### src/rtl/branch_history_table_pkg.sv
// Shared CPU types for the branch predictor: resolved-branch update bundle,
// predictor sweep states and the counter value written by the init sweep.
package branch_history_table_pkg;

   // Single-cycle branch resolution report from the execution-condition register file
   typedef struct packed {
      logic        en;
      logic [31:0] pc;
      logic        actual_taken;
   } bp_update_t;

   // Predictor table state: sweeping the array, or answering lookups
   typedef enum logic {
      INIT = 1'b0,
      RUN  = 1'b1
   } bht_state_e;

   // Weakly not-taken: one taken resolution flips the prediction
   localparam logic [1:0] BHT_WEAK_NT = 2'b01;

endpackage

### src/rtl/branch_history_table_sat_counter2.sv
// bp_sat_counter2: next-state of a 2-bit saturating direction counter.
// Kept as its own module so a later tournament chooser can reuse it.
module bp_sat_counter2 (
   input  logic [1:0] old_cnt,
   input  logic       taken,
   output logic [1:0] new_cnt
);

   // Count toward the resolved direction, clamping at 2'b00 and 2'b11
   always_comb begin
      new_cnt = old_cnt;
      if (taken) begin
         if (old_cnt != 2'b11) new_cnt = old_cnt + 2'd1;
      end else begin
         if (old_cnt != 2'b00) new_cnt = old_cnt - 2'd1;
      end
   end

endmodule

### src/rtl/branch_history_table.sv
// branch_history_table: 2-bit saturating-counter direction predictor with a
// sequential initialisation sweep after reset/flush and two saturating
// performance counters.
// Build option: define BP_GSHARE_EN to XOR a global history register into
// both the lookup and the update index (gshare); undefined gives a plain
// PC-indexed bimodal table with identical ports.
module branch_history_table
   import branch_history_table_pkg::*;
#(
   parameter int BHT_ENTRIES = 64,
   parameter int HIST_W      = 6,
   parameter int CNT_W       = 32
) (
   input  logic             clk,
   input  logic             rst_n,
   input  bp_update_t       bp_update,
   input  logic [31:0]      lookup_pc,
   output logic             pred_taken,
   output logic             pred_ready,
   input  logic             flush_req,
   output logic [CNT_W-1:0] perf_updates,
   output logic [CNT_W-1:0] perf_mispred
);

   localparam int IDX_W = $clog2(BHT_ENTRIES);

   bht_state_e       state_reg;
   logic [IDX_W-1:0] init_idx_reg;
   logic [CNT_W-1:0] perf_updates_reg;
   logic [CNT_W-1:0] perf_mispred_reg;

   logic [1:0]       cnt_arr [BHT_ENTRIES];
   logic [IDX_W-1:0] ghr_ext;
   logic [IDX_W-1:0] lookup_idx;
   logic [IDX_W-1:0] upd_idx;
   logic [1:0]       upd_old;
   logic [1:0]       upd_new;
   logic             upd_accept;
   logic             init_last;
   logic             unused_bits;

`ifdef BP_GSHARE_EN
   logic [HIST_W-1:0] ghr_reg;

   // Zero-extend the history to index width
   always_comb begin
      ghr_ext               = '0;
      ghr_ext[HIST_W-1:0]   = ghr_reg;
   end

   // Global history: shift in each accepted outcome, clear on flush / re-init
   always_ff @(posedge clk or negedge rst_n) begin
      if (!rst_n) begin
         ghr_reg <= '0;
      end else if (state_reg == INIT || flush_req) begin
         ghr_reg <= '0;
      end else if (upd_accept) begin
         ghr_reg <= HIST_W'({ghr_reg, bp_update.actual_taken});
      end
   end

   assign unused_bits = ^{lookup_pc[31:IDX_W+2], lookup_pc[1:0],
                          bp_update.pc[31:IDX_W+2], bp_update.pc[1:0]};
`else
   assign ghr_ext     = '0;
   assign unused_bits = ^{lookup_pc[31:IDX_W+2], lookup_pc[1:0],
                          bp_update.pc[31:IDX_W+2], bp_update.pc[1:0], 1'(HIST_W)};
`endif

   // Table indices; the update side uses the history as it stands at resolve time
   always_comb begin
      lookup_idx = lookup_pc[IDX_W+1:2] ^ ghr_ext;
      upd_idx    = bp_update.pc[IDX_W+1:2] ^ ghr_ext;
   end

   assign upd_accept = bp_update.en && (state_reg == RUN) && !flush_req;
   assign init_last  = (init_idx_reg == IDX_W'(BHT_ENTRIES - 1));
   assign upd_old    = cnt_arr[upd_idx];

   bp_sat_counter2 u_sat (
      .old_cnt (upd_old),
      .taken   (bp_update.actual_taken),
      .new_cnt (upd_new)
   );

   // Sweep / run state machine; flush restarts the sweep from entry 0
   always_ff @(posedge clk or negedge rst_n) begin
      if (!rst_n) begin
         state_reg    <= INIT;
         init_idx_reg <= '0;
      end else begin
         case (state_reg)
            INIT: begin
               if (flush_req) begin
                  init_idx_reg <= '0;
               end else if (init_last) begin
                  state_reg    <= RUN;
                  init_idx_reg <= '0;
               end else begin
                  init_idx_reg <= init_idx_reg + 1'b1;
               end
            end
            RUN: begin
               if (flush_req) begin
                  state_reg    <= INIT;
                  init_idx_reg <= '0;
               end
            end
            default: begin
               state_reg    <= INIT;
               init_idx_reg <= '0;
            end
         endcase
      end
   end

   // Counter array: contents are don't-care until the sweep rewrites them,
   // so the entries carry no reset
   genvar gi;
   generate
      for (gi = 0; gi < BHT_ENTRIES; gi++) begin : g_cnt
         logic [1:0] cnt_reg;

         // Sweep write has priority; otherwise take the accepted update
         always_ff @(posedge clk) begin
            if (state_reg == INIT && init_idx_reg == IDX_W'(gi)) begin
               cnt_reg <= BHT_WEAK_NT;
            end else if (upd_accept && upd_idx == IDX_W'(gi)) begin
               cnt_reg <= upd_new;
            end
         end

         assign cnt_arr[gi] = cnt_reg;
      end
   endgenerate

   // Performance counters saturate at all-ones; only rst_n clears them
   always_ff @(posedge clk or negedge rst_n) begin
      if (!rst_n) begin
         perf_updates_reg <= '0;
         perf_mispred_reg <= '0;
      end else if (upd_accept) begin
         if (~&perf_updates_reg) perf_updates_reg <= perf_updates_reg + 1'b1;
         if (upd_old[1] != bp_update.actual_taken && ~&perf_mispred_reg)
            perf_mispred_reg <= perf_mispred_reg + 1'b1;
      end
   end

   // Zero-latency lookup, no bypass from a same-cycle update; forced low while sweeping
   always_comb begin
      pred_ready = (state_reg == RUN);
      pred_taken = pred_ready & cnt_arr[lookup_idx][1];
   end

   assign perf_updates = perf_updates_reg;
   assign perf_mispred = perf_mispred_reg;

endmodule

### config.mk
export PLATFORM = ihp-sg13g2
export DESIGN_NAME = branch_history_table
export DESIGN_NICKNAME = d
export VERILOG_FILES = /design/src/rtl/branch_history_table_pkg.sv /design/src/rtl/branch_history_table_sat_counter2.sv /design/src/rtl/branch_history_table.sv
export SDC_FILE = /design/constraint.sdc
export NUM_CORES = 1
export LEC_CHECK = 0
export BUFFER_PORTS_ARGS = -buffer_cell sg13g2_buf_2
export CORE_ASPECT_RATIO = 1.4
export CORE_MARGIN = 24
export CORE_UTILIZATION = 54
export DETAILED_ROUTE_END_ITERATION = 6
export GPL_TIMING_DRIVEN = 0
export MAX_ROUTING_LAYER = Metal4
export PLACE_DENSITY = 0.76
export SLEW_MARGIN = 40
export SYNTH_ARGS = -nofsm -noshare
export SYNTH_HDL_FRONTEND = slang
export SYNTH_HIERARCHICAL = 1
export SYNTH_SLANG_ARGS = --single-unit
### constraint.sdc
create_clock -name clk -period 2.2 [get_ports clk]
set_input_delay 0 -clock clk [delete_from_list [all_inputs] [get_ports clk]]
set_output_delay 0 -clock clk [all_outputs]
set_load 0.005 [all_outputs]
==> run metrics, run 1 <==
most numerous cell in the Yosys netlist dfrbpq_1; #FFs+latches synth 199; via count a little under 10k; Syn Area/Cell 19.09 um2; r2r worst-path depth 13; CTS Root Cell buf_8; Post-Layout Cell Count around 1.4k; post-detailed-route DRC marker count 0; max-fanout violation count 1; PwrDens ~360 mW/mm2; TritonCTS clock tree done; CP max stage delay about 0.26 ns; initial core utilization 0.5527; Final Wtd Congestion 0.6974; worst-path fanout max 8; initial antenna violation count 0; CP Launch Point bp_update[3]; Die Y 279.7 um; Yosys top cell area share 0.4710; CP endpoint g_cnt[9].cnt_reg[0]$_SDFFE_PP1P_; # Taps 0; CP max stage cell mux4_1; Pins Over Slew Limit 0; vias in the first global route ~9.6k; Yosys warning total 4; NumNets Final 1485; I/O Pins 135; Setup Crit Path Kind input pin to flop; critical path required time 2.45 ns; # diodes 0; htree depth 5; Cell variety after synth 38; Startpoint Class input pin; stages on the worst setup path 17; Post-Syn Area 0.02070 mm2; synth cell count leaders dfrbpq_1, nand2_1, nand3_1; VDD IR max 10.40 mV; gr ovfl total 0; Area after DPL 0.02282 mm2; cell mode on critical path buf_8; TritonCTS Sinks 199; Routed WL around 50000 um; worst relative slew slack 0.6141; DP Worst Slack -1.814 ns; vias per cell about 6.9; status complete, but fails checks; minimum clock period 2.113 ns; site row count 60; number of port buffers 72; top cells by area, synth dfrbpq_1, mux4_1, mux2_1; Final Cell Area 0.02472 mm2; fin worst setup slack 0.08655 ns; first-pass GRT wire length between 70000 and 80000 um; Die ar. 0.05970 mm2; measured slew at the worst slew-check pin 0.9676 ns; final worst path period share 0.9607; pin count of the biggest net entering global routing 17; antenna-violating nets left 0; Mapped Cells 1084; largest area contributor in the netlist dfrbpq_1; DR pass1 iterations 5; max cap viols 0; CP top delay family buffers and inverters; post-synthesis to final-layout area growth 19.43%; reg2reg start g_cnt[23].cnt_reg[1]$_SDFFE_PP0P_; fmax 0.4732 GHz; wire length per cell after detailed routing 34.35 um; total track usage 0.1511; RR Endpoint g_cnt[9].cnt_reg[0]$_SDFFE_PP1P_; top_reg_cell synth dfrbpq_1; Seq/Total Area, Yosys 0.4710; CTS max path bufs 3; worst reg-to-reg setup slack 0.10 ns; Critical path buffers and inverters 10; skew final 0.006614 ns; CP Cell Sequence buf_4, buf_4, buf_8, buf_8, buf_8, buf_4, buf_8, mux4_1, mux4_1, mux4_1, nand2b_1, a21o_2, buf_8, buf_2, buf_4, mux2_1, a21o_1; final-report hold violation count 0; Die Span X 213.5 um; CP endpoint kind flop; TritonCTS Buffers approximately 50; Placed Cells 1358; clock slew at reported path FFs 0.03 ns; Clk Latency, worst-skew pair 0.38 ns; Initial DRC Count 839; max FFs per register ~130; Pleak approximately 0.97 uW; # setup viols final 0; Final HPWL DP 38280 um; violated checks fanout limit; Finished Core Util 0.6601; worst hold path class input pin to flop; critical path arrival about 2.4 ns; share of cells above drive strength 1 0.1422; Core Region approximately 0.037 mm2
[metal layers]
metal / track usage / wire length (um) / vias to the layer above
Metal5: - / 0 / -
Metal4: 0.02026 / 5385 / 0
Metal3: 0.1491 / 19180 / 535
Metal2: 0.2843 / 24250 / 4553
Metal1: - / - / 4656
[metrics by stage]
stage	setup TNS, ns	hold slack, ns	total power [uW]
2_1_floorplan	0	0.09701	5387
3_3_place_gp	-73.84	0.2435	5516
3_5_place_dp	-205.81	0.2442	5551
4_1_cts	-0.0003282	0.03767	8845
5_1_grt	-0.0008820	0.05916	9055
6_report	0	0.07026	8851
[tightest hold or removal path, stage by stage]
cell and delay [ns]:
buf_2 0.07, inv_1 0.05, nor3_2 0.05, nand2_2 0.06
nor3_1 0.08, nand2_1 0.05, a22oi_1 0.05
[placed cells by master, fill, tap and decap left out, types with 2 or more instances in the layout]
cell type	n
nand2_2	2
o21ai_1	33
and2_1	22
nor4_1	5
a221oi_1	2
xnor2_1	50
xor2_1	10
a22oi_1	44
nor4_2	2
a21o_1	45
or2_1	24
and4_2	4
nor3_1	25
nor2_2	2
nor2_1	39
nand4_1	15
buf_1	99
nor3_2	4
nand3_1	74
buf_16	18
inv_1	20
and3_2	2
buf_8	50
mux2_1	72
dlygate4sd3_1	5
tiehi	128
and3_1	9
mux4_1	60
buf_2	97
nand2b_1	17
buf_4	18
nand2_1	154
and4_1	6
a21oi_1	37
nor2b_1	23
dfrbpq_1	199
[how the worst min path moves through the flow]
stage	startpoint	to	slack (ns)	depth (start not counted)
after detailed placement	perf_mispred[28]$_DFFE_PN0P_	perf_mispred[28]	0.24	1
after CTS	bp_update[33]	g_cnt[47].cnt_reg[1]$_SDFFE_PP0P_	0.04	7
after global placement	perf_mispred[28]$_DFFE_PN0P_	perf_mispred[28]	0.24	1
final	bp_update[33]	g_cnt[47].cnt_reg[1]$_SDFFE_PP0P_	0.07	7
after floorplan	rst_n	init_idx_reg[0]$_DFFE_PN0P_	0.1	0
after global routing	bp_update[33]	g_cnt[47].cnt_reg[1]$_SDFFE_PP0P_	0.06	7
[cells by family after synthesis]
logic type,Yosys count,share of synthesized area
AOI/OAI and AO/OA,163,0.08408
buffers and inverters,97,0.04611
muxes,133,0.1745
xor gates and xnor gates,60,0.04208
other,1,0.0003507
and+or+nand+nor,431,0.1819
DFF,199,0.4710
[report_power, final]
part / switching [uW] / internal (uW) / total (uW)
clock: 1120 / 2170 / 3290
sequential: 25.2 / 4990 / 5010
combinational: 277 / 270 / 547
total: 1430 / 7420 / 8850
[area by class of cell]
class,count,area [um2]
sequential,199,9749
fill,1732,12730
timing repair buffer,155,1517
buffer,83,916.3
tie,128,929.0
clock buffer,49,1504
multi-input combinational,787,9996
inverter,13,70.76
clock inverter,7,38.10
[timing repair]
| action | in CTS | in global routing |
|---|---|---|
| gates resized for setup | 47 | 19 |
| setup buffers | 3 | 0 |
| pin swaps | 3 | 5 |
| endpoints found under the hold margin | 13 | 0 |
| hold buffers | 5 | 0 |
| endpoints found under the setup margin | 144 | 104 |
No activity file was read; power rests on OpenSTA's default activity.
==> inputs of run 2 (changes only) <==
--- a/config.mk
+++ b/config.mk
@@ -7,12 +7,11 @@
 export LEC_CHECK = 0
 export BUFFER_PORTS_ARGS = -buffer_cell sg13g2_buf_2
 export CORE_ASPECT_RATIO = 1.4
-export CORE_MARGIN = 24
-export CORE_UTILIZATION = 54
+export CORE_UTILIZATION = 64
 export DETAILED_ROUTE_END_ITERATION = 6
 export GPL_TIMING_DRIVEN = 0
 export MAX_ROUTING_LAYER = Metal4
-export PLACE_DENSITY = 0.76
+export PLACE_DENSITY = 0.85
 export SLEW_MARGIN = 40
 export SYNTH_ARGS = -nofsm -noshare
 export SYNTH_HDL_FRONTEND = slang
==> constraint.sdc (replaced) <==
create_clock -name clk -period 2.75 [get_ports clk]
set_input_delay 0 -clock clk [delete_from_list [all_inputs] [get_ports clk]]
set_output_delay 0 -clock clk [all_outputs]
set_load 0.005 [all_outputs]
==> run 2 against run 1 <==
Via count grew 2.0%. The run still ends with fanout limit unresolved. Critical endpoint is now g_cnt[4].cnt_reg[0]$_SDFFE_PP1P_. Combinational power shrank 23%. Global-route usage grew 4.4 points. Final cell count shrank 0.14%. Hold slack gained 0.041 ns.
==> run metrics, run 2 (synthesized netlist as in run 1, its figures left out) <==
vias per cell 7.005 (was 6.857); fmax between 0.3 and 0.4 GHz; Setup Crit Path Kind input pin to flop (unchanged); max-fanout violation count 1 (unchanged); final worst path period share 0.9633; worst relative slew slack 0.5895 (was 0.6141); clock slew at reported path FFs 0.03 ns (about the same); critical path arrival 2.90 ns (was 2.37 ns); Die Span X 187.0 um (was 213.5 um); commonest cells after routing, fill and taps aside dfrbpq_1, nand2_1, tiehi (unchanged); Multi-input gate area 0.009988 mm2 (was 0.009996 mm2); Logic pwr share 0.059 (was 0.062); Post-Layout Cell Count 1419 (was 1421); CP endpoint kind flop (unchanged); most common cell after layout, fill and taps aside dfrbpq_1 (unchanged); Pleak 0.6219 uW (was 0.9673 uW); TritonCTS Sinks 199 (unchanged); TritonCTS clock tree done (unchanged); status complete, but fails checks (unchanged); Sw Pwr 1129 uW (was 1426 uW); Pint 5922 uW (was 7424 uW); r2r worst-path depth 15 (was 13); share of cells above drive strength 1 0.1290 (was 0.1422); DR pass1 iterations 5 (unchanged); # setup viols final 0 (unchanged); initial core utilization 0.6564 (was 0.5527); WL Metal3 19230 um (was 19180 um); worst-path fanout max 8 (unchanged); unrepaired setup endpoints after global routing false; number of port buffers 72 (unchanged); max FFs per register 128 (unchanged); Clk Latency, worst-skew pair 0.38 ns (about the same); violated checks fanout limit (unchanged); Metal2 wire length 23160 um (was 24250 um); clock share of power 0.372 (about the same); CTS Root Cell buf_8 (unchanged); initial antenna violation count 0 (unchanged); gr ovfl total 0 (unchanged); max cap viols 0 (unchanged); total track usage 0.1950 (was 0.1511); Final HPWL DP 37110 um (was 38280 um); # Taps 0 (unchanged); vias in the first global route 9725 (was 9602); via count 9940 (was 9744); FILL cells 1189 (was 1732); Startpoint Class input pin (unchanged); critical path required time 3.00 ns (was 2.45 ns); post-synthesis to final-layout area growth 18.39% (was 19.43%); Area after DPL 0.02281 mm2 (was 0.02282 mm2); pin count of the biggest net entering global routing 17 (unchanged); # diodes 0 (unchanged); Final Cell Area 0.02451 mm2 (was 0.02472 mm2); Die Y 247.8 um (was 279.7 um); skew final 0.007645 ns (was 0.006614 ns); PwrDens 287.8 mW/mm2 (was 358.1 mW/mm2); Placed Cells 1357 (was 1358); Reg area 0.009749 mm2 (unchanged); final-report hold violation count 0 (unchanged); measured slew at the worst slew-check pin 1.029 ns (was 0.9676 ns); first-pass GRT wire length 73790 um (was 72420 um); CTS max path bufs 3 (unchanged); Final Wtd Congestion 0.6747 (was 0.6974); htree depth 5 (unchanged); Routed WL 49530 um (was 48820 um); switch share 0.1601 (was 0.1611); TritonCTS Buffers 49 (unchanged); routed wl Metal4 7134 um (was 5385 um); Die ar. 0.04633 mm2 (was 0.05970 mm2); post-detailed-route DRC marker count 0 (unchanged); worst hold path class input pin to flop (unchanged); antenna-violating nets left 0 (unchanged); minimum clock period roughly 2.6 ns; Hold Path Depth 6 (was 7); site row count 55 (was 60); Core Region 0.03153 mm2 (was 0.03745 mm2); Post-CTS Setup Repair Bufs 0 (was 3); Pins Over Slew Limit 0 (unchanged); Initial DRC Count 1018 (was 839); wire length per cell after detailed routing 34.90 um (was 34.35 um); VDD IR max 5.359 mV (was 10.40 mV); NumNets Final 1483 (was 1485); I/O Pins 135 (unchanged); Reg power frac 0.569 (was 0.566)
run 2: cell count changes in the layout (fill, tap and decap cells not counted), sizes merged:
| cell | previous run | this run |
|---|---|---|
| buf | 282 | 279 |
| dlygate4sd3 | 5 | 6 |
run 2: metrics by stage:
stage	util	hold WS (ns)	worst slack, ns	total power, uW	setup TNS [ns]
2_1_floorplan	-	0.09701	0.6741	4309	0
3_3_place_gp	0.7063	0.2466	-0.05676	4406	-1.157
3_5_place_dp	0.7234	0.2496	-1.168	4438	-127.86
4_1_cts	0.7762	0.07901	0.02109	7036	0
5_1_grt	0.7771	0.1181	0.02661	7200	0
6_report	0.7771	0.1109	0.1009	7052	0
run 2: worst max-delay path, stage by stage:
cell and delay, ns:
buf_4 0.08, buf_4 0.10, buf_4 0.15, buf_2 0.17, buf_4 0.19, buf_2 0.16, buf_4 0.22, mux4_1 0.29
mux4_1 0.23, mux4_1 0.25, nor2b_1 0.08, a21o_1 0.09, buf_1 0.12, buf_2 0.17, buf_1 0.19, buf_2 0.18
mux2_1 0.13, a21o_1 0.07
run 2: layout make-up:
cell class                 count  share of cell area
clock inverter                 7            0.001555
timing repair buffer         152             0.05472
sequential                   199              0.3978
tie                          128             0.03791
buffer                        84             0.03613
inverter                      13            0.002888
multi-input combinational    787              0.4076
clock buffer                  49             0.06138
run 2: power by group through the flow:
| stage | registers [uW] | logic (uW) | clock network, uW |
|---|---|---|---|
| 3_5_place_dp | 4050 | 391 | 0 |
| 6_report | 4010 | 419 | 2620 |
| 4_1_cts | 4010 | 402 | 2620 |
| 3_3_place_gp | 4040 | 362 | 0 |
| 2_1_floorplan | 4040 | 270 | 0 |
| 5_1_grt | 4010 | 438 | 2750 |
run 2: metal layers:
metal / up-vias / part of all wire / global-route usage
Metal1: 4640 / - / -
Metal2: 4551 / 0.47 / 0.3505
Metal3: 749 / 0.39 / 0.1911
Metal4: 0 / 0.14 / 0.04434
Metal5: - / 0 / -
run 2: worst paths after layout:
check | start | to | slack (ns)
hold reg to reg | perf_mispred[9]$_DFFE_PN0P_ | perf_mispred[9]$_DFFE_PN0P_ | 0.29
setup reg to reg | g_cnt[36].cnt_reg[1]$_SDFFE_PP0P_ | g_cnt[2].cnt_reg[1]$_SDFFE_PP0P_ | 0.41
max in group asynchronous | rst_n | perf_mispred[24]$_DFFE_PN0P_ | 2.01
min in group asynchronous | rst_n | perf_updates[17]$_DFFE_PN0P_ | 0.41
hold / removal | bp_update[0] | g_cnt[45].cnt_reg[1]$_SDFFE_PP0P_ | 0.11
setup / recovery | bp_update[3] | g_cnt[4].cnt_reg[0]$_SDFFE_PP1P_ | 0.10
run 2: timing repair:
action,in CTS,in global routing
endpoints found under the setup margin,128,94
gates resized for setup,11,11
endpoints found under the hold margin,16,0
hold buffers,6,0
==> inputs of run 3 (changes only) <==
--- a/config.mk
+++ b/config.mk
@@ -5,6 +5,7 @@
 export SDC_FILE = /design/constraint.sdc
 export NUM_CORES = 1
 export LEC_CHECK = 0
+export ABC_AREA = 1
 export BUFFER_PORTS_ARGS = -buffer_cell sg13g2_buf_2
 export CORE_ASPECT_RATIO = 1.4
 export CORE_UTILIZATION = 64
==> run 3 against run 2 <==
Register-to-register slack lost 0.35 ns. Highest routed layer unchanged. The flow still finishes with violations (fanout limit). Worst setup slack worse by 0.037 ns. Global-route usage rose by 1.8 points. Combinational power rose by 15%. Clock power about the same.
==> run metrics, run 3 <==
status complete, but fails checks (unchanged); violated checks fanout limit (unchanged); measured slew at the worst slew-check pin 0.5048 ns (was 1.029 ns); max-fanout violation count 1 (unchanged); TritonCTS clock tree done (unchanged); worst reg-to-reg setup slack 0.06 ns (was 0.41 ns); critical path required time 2.99 ns (was 3.00 ns); top_reg_cell synth dfrbpq_1 (unchanged); hold path startpoint bp_update[33] (was bp_update[0]); DP Worst Slack -0.7691 ns (was -1.168 ns); # diodes 0 (unchanged); worst hold path class input pin to flop (unchanged); CP max stage delay 0.21 ns (was 0.29 ns); TritonCTS Buffers 49 (unchanged); r2r worst-path depth 23 (was 15); Clk Latency, worst-skew pair 0.38 ns (about the same); cell mode on critical path nand2_2 (was buf_4); Post-Syn Area 0.02032 mm2 (was 0.02070 mm2); post-synthesis to final-layout area growth 21.00% (was 18.39%); RR Endpoint perf_mispred[20]$_DFFE_PN0P_ (was g_cnt[2].cnt_reg[1]$_SDFFE_PP0P_); CTS max path bufs 3 (unchanged); Syn Area/Cell 14.38 um2 (was 19.09 um2); # Taps 0 (unchanged); FILL cells 1246 (was 1189); post-synthesis mux area share 0 (was 0.1745); Yosys warning total 4 (unchanged); Hold Path Depth 4 (was 6); initial core utilization 0.6507 (was 0.6564); CP max stage cell dfrbpq_1 (was mux4_1); total track usage 0.2130 (was 0.1950); Pleak 0.5820 uW (was 0.6219 uW); synth cell count leaders nor2_1, dfrbpq_1, inv_1 (was dfrbpq_1, nand2_1, nand3_1); initial antenna violation count 0 (unchanged); htree depth 5 (unchanged); max FFs per register 128 (unchanged); gr ovfl total 0 (unchanged); Pins Over Slew Limit 0 (unchanged); vias in the first global route 11.23k (was 9725); Die Y 245.8 um (was 247.8 um); Final HPWL DP 41590 um (was 37110 um); # setup viols final 0 (unchanged); max cap viols 0 (unchanged); Startpoint Class flop (was input pin); DR pass1 iterations 5 (unchanged); #FFs+latches synth 199 (unchanged); pin count of the biggest net entering global routing 17 (unchanged); wire length per cell after detailed routing 30.35 um (was 34.90 um); post-synthesis simple-gate area fraction 0.2250 (was 0.1819); Hold WS 0.06866 ns (was 0.1109 ns); VDD IR max 8.634 mV (was 5.359 mV); reg2reg start perf_mispred[2]$_DFFE_PN0P_ (was g_cnt[36].cnt_reg[1]$_SDFFE_PP0P_); number of port buffers 77 (was 72); antenna-violating nets left 0 (unchanged); critical path arrival 2.92 ns (was 2.90 ns); worst relative slew slack 0.7987 (was 0.5895); via count 12.06k (was 9940); Seq/Total Area, Yosys 0.4798 (was 0.4710); xor and xnor fraction of the mapped netlist area 0.03214 (was 0.04208); largest family of logic cells by synthesized area simple AND/OR/NAND/NOR gates (unchanged); largest area contributor in the netlist dfrbpq_1 (unchanged); skew final 0.006270 ns (was 0.007645 ns); NumNets Final 1863 (was 1483); Yosys top cell area share 0.4798 (was 0.4710); minimum clock period 2.686 ns (was 2.649 ns); TritonCTS Sinks 199 (unchanged); Mapped Cells 1413 (was 1084); Routed WL 54600 um (was 49530 um); CP Cell Sequence nor2b_2, nand2_2, nor2_2, nand4_1, nor2_2, nand2_2, nor2_2, nand2_2, nor2b_2, nand3_1, nor2_2, nand2_2, nor2_2, nand2_2, nor2b_2, nand2b_2, nor2_2, nand2_2, nand2_2, buf_4, buf_1, nand2_1, o21ai_1 (was buf_4, buf_4, buf_4, buf_2, buf_4, buf_2, buf_4, mux4_1, mux4_1, mux4_1, nor2b_1, a21o_1, buf_1, buf_2, buf_1, buf_2, mux2_1, a21o_1); I/O Pins 135 (unchanged); first-pass GRT wire length 80600 um (was 73790 um); Hold Path Sink perf_updates[25]$_DFFE_PN0P_ (was g_cnt[45].cnt_reg[1]$_SDFFE_PP0P_); Cell variety after synth 32 (was 38); CTS Root Cell buf_8 (unchanged); final worst path period share 0.9766 (was 0.9633); clock slew at reported path FFs 0.03 ns (about the same); share of cells above drive strength 1 0.1128 (was 0.1290); CP endpoint kind flop (unchanged); power after layout 7065 uW (was 7052 uW); complex-gate fraction of the synthesized area 0.1851 (was 0.08408); top cells by area, synth dfrbpq_1, nor2_1, a21oi_1 (was dfrbpq_1, mux4_1, mux2_1); most common cell after layout, fill and taps aside nor2_1 (was dfrbpq_1); post-detailed-route DRC marker count 0 (unchanged); worst-path fanout max 8 (unchanged); Final Wtd Congestion 0.7471 (was 0.6747); Core Region 0.03123 mm2 (was 0.03153 mm2); site row count 55 (unchanged); most numerous cell in the Yosys netlist nor2_1 (was dfrbpq_1); Setup Crit Path Kind flop to flop (was input pin to flop); Post-Layout Cell Count 1799 (was 1419); fmax 0.3724 GHz (was 0.3775 GHz); PwrDens 287.3 mW/mm2 (was 287.8 mW/mm2); vias per cell 6.701 (was 7.005); fin worst setup slack 0.06436 ns (was 0.1009 ns); Die Span X 185.6 um (was 187.0 um); Initial DRC Count 1354 (was 1018); Placed Cells 1690 (was 1357); commonest cells after routing, fill and taps aside nor2_1, dfrbpq_1, inv_1 (was dfrbpq_1, nand2_1, tiehi); final-report hold violation count 0 (unchanged); Die ar. 0.04563 mm2 (was 0.04633 mm2)
## run 3: cell count changes after synthesis, sizes merged, moves of 36 or more
cell / change
nand2b: +48
nor2: +238
mux4: -60
a22oi: +36
o21ai: +67
mux2: -73
a221oi: +51
a21oi: +90
nand2: -47
a21o: -42
inv: +152
## run 3: cells by family (layout without fill, tap and decap cells)
logic type / count (synthesis) / in the layout
AND/OR/NAND/NOR: 569 / 569
XOR/XNOR: 45 / 45
buffers and inverters: 234 / 493
flip-flops: 199 / 199
other: 1 / 128
AO/OA/AOI/OAI: 365 / 365
## run 3: worst max path at each step
stage | startpoint | end | slack (ns) | cells past startpoint
floorplan | perf_updates[0]$_DFFE_PN0P_ | perf_updates[15]$_DFFE_PN0P_ | 0.41 | 16
global placement | bp_update[4] | g_cnt[34].cnt_reg[1]$_SDFFE_PP0P_ | -0.16 | 17
detailed placement | bp_update[4] | g_cnt[20].cnt_reg[1]$_SDFFE_PP0P_ | -0.77 | 22
CTS | bp_update[4] | g_cnt[20].cnt_reg[1]$_SDFFE_PP0P_ | 0.008 | 22
global route | perf_mispred[2]$_DFFE_PN0P_ | perf_mispred[20]$_DFFE_PN0P_ | -0.14 | 23
finish | perf_mispred[2]$_DFFE_PN0P_ | perf_mispred[20]$_DFFE_PN0P_ | 0.06 | 23
## run 3: metrics by stage
| stage | TNS (ns) | cell area, um2 | utilization |
|---|---|---|---|
| after floorplan | 0 | 21240 | - |
| after global placement | -5.768 | 21940 | 0.7025 |
| after detailed placement | -73.38 | 22470 | 0.7195 |
| after CTS | 0 | 24270 | 0.7772 |
| after global routing | -2.068 | 24590 | 0.7873 |
| final | 0 | 24590 | 0.7873 |
## run 3: cell type report
class                   count  area (um2)  area share
clock buffers              49        1504     0.06117
plain buffers              65       644.1     0.02619
clock inverters             7       38.10    0.001549
flip-flops and latches    199        9758      0.3968
repair buffers            207        1773     0.07209
inverters                 165       907.2     0.03689
tie cells                 128       929.0     0.03778
multi-input cells         979        9038      0.3675
## run 3: what timing repair did
item	4_1_cts	5_1_grt
pin swaps	8	19
resized for setup	27	26
setup buffers	18	37
endpoints found under the hold margin	10	0
setup endpoints to repair	136	131
hold buffers	3	0
## run 3: power by group
group / switching [uW] / internal, uW / total, uW
logic: 358 / 125 / 483
clock network: 904 / 1740 / 2640
registers: 24.4 / 3920 / 3940
total: 1290 / 5780 / 7060
## run 3: layer usage
| metal | global-route usage | vias to the layer above | routed length [um] |
|---|---|---|---|
| Metal1 | - | 5545 | - |
| Metal2 | 0.3851 | 5466 | 25020 |
| Metal3 | 0.2080 | 1044 | 20730 |
| Metal4 | 0.04698 | 0 | 8854 |
| Metal5 | - | - | 0 |
## run 3: critical path, delay by kind of cell, from the launching register on
family,cells,cell delay (ns)
simple gates,20,1.92
buf+inv,2,0.33
flops,1,0.21
compound gates,1,0.07
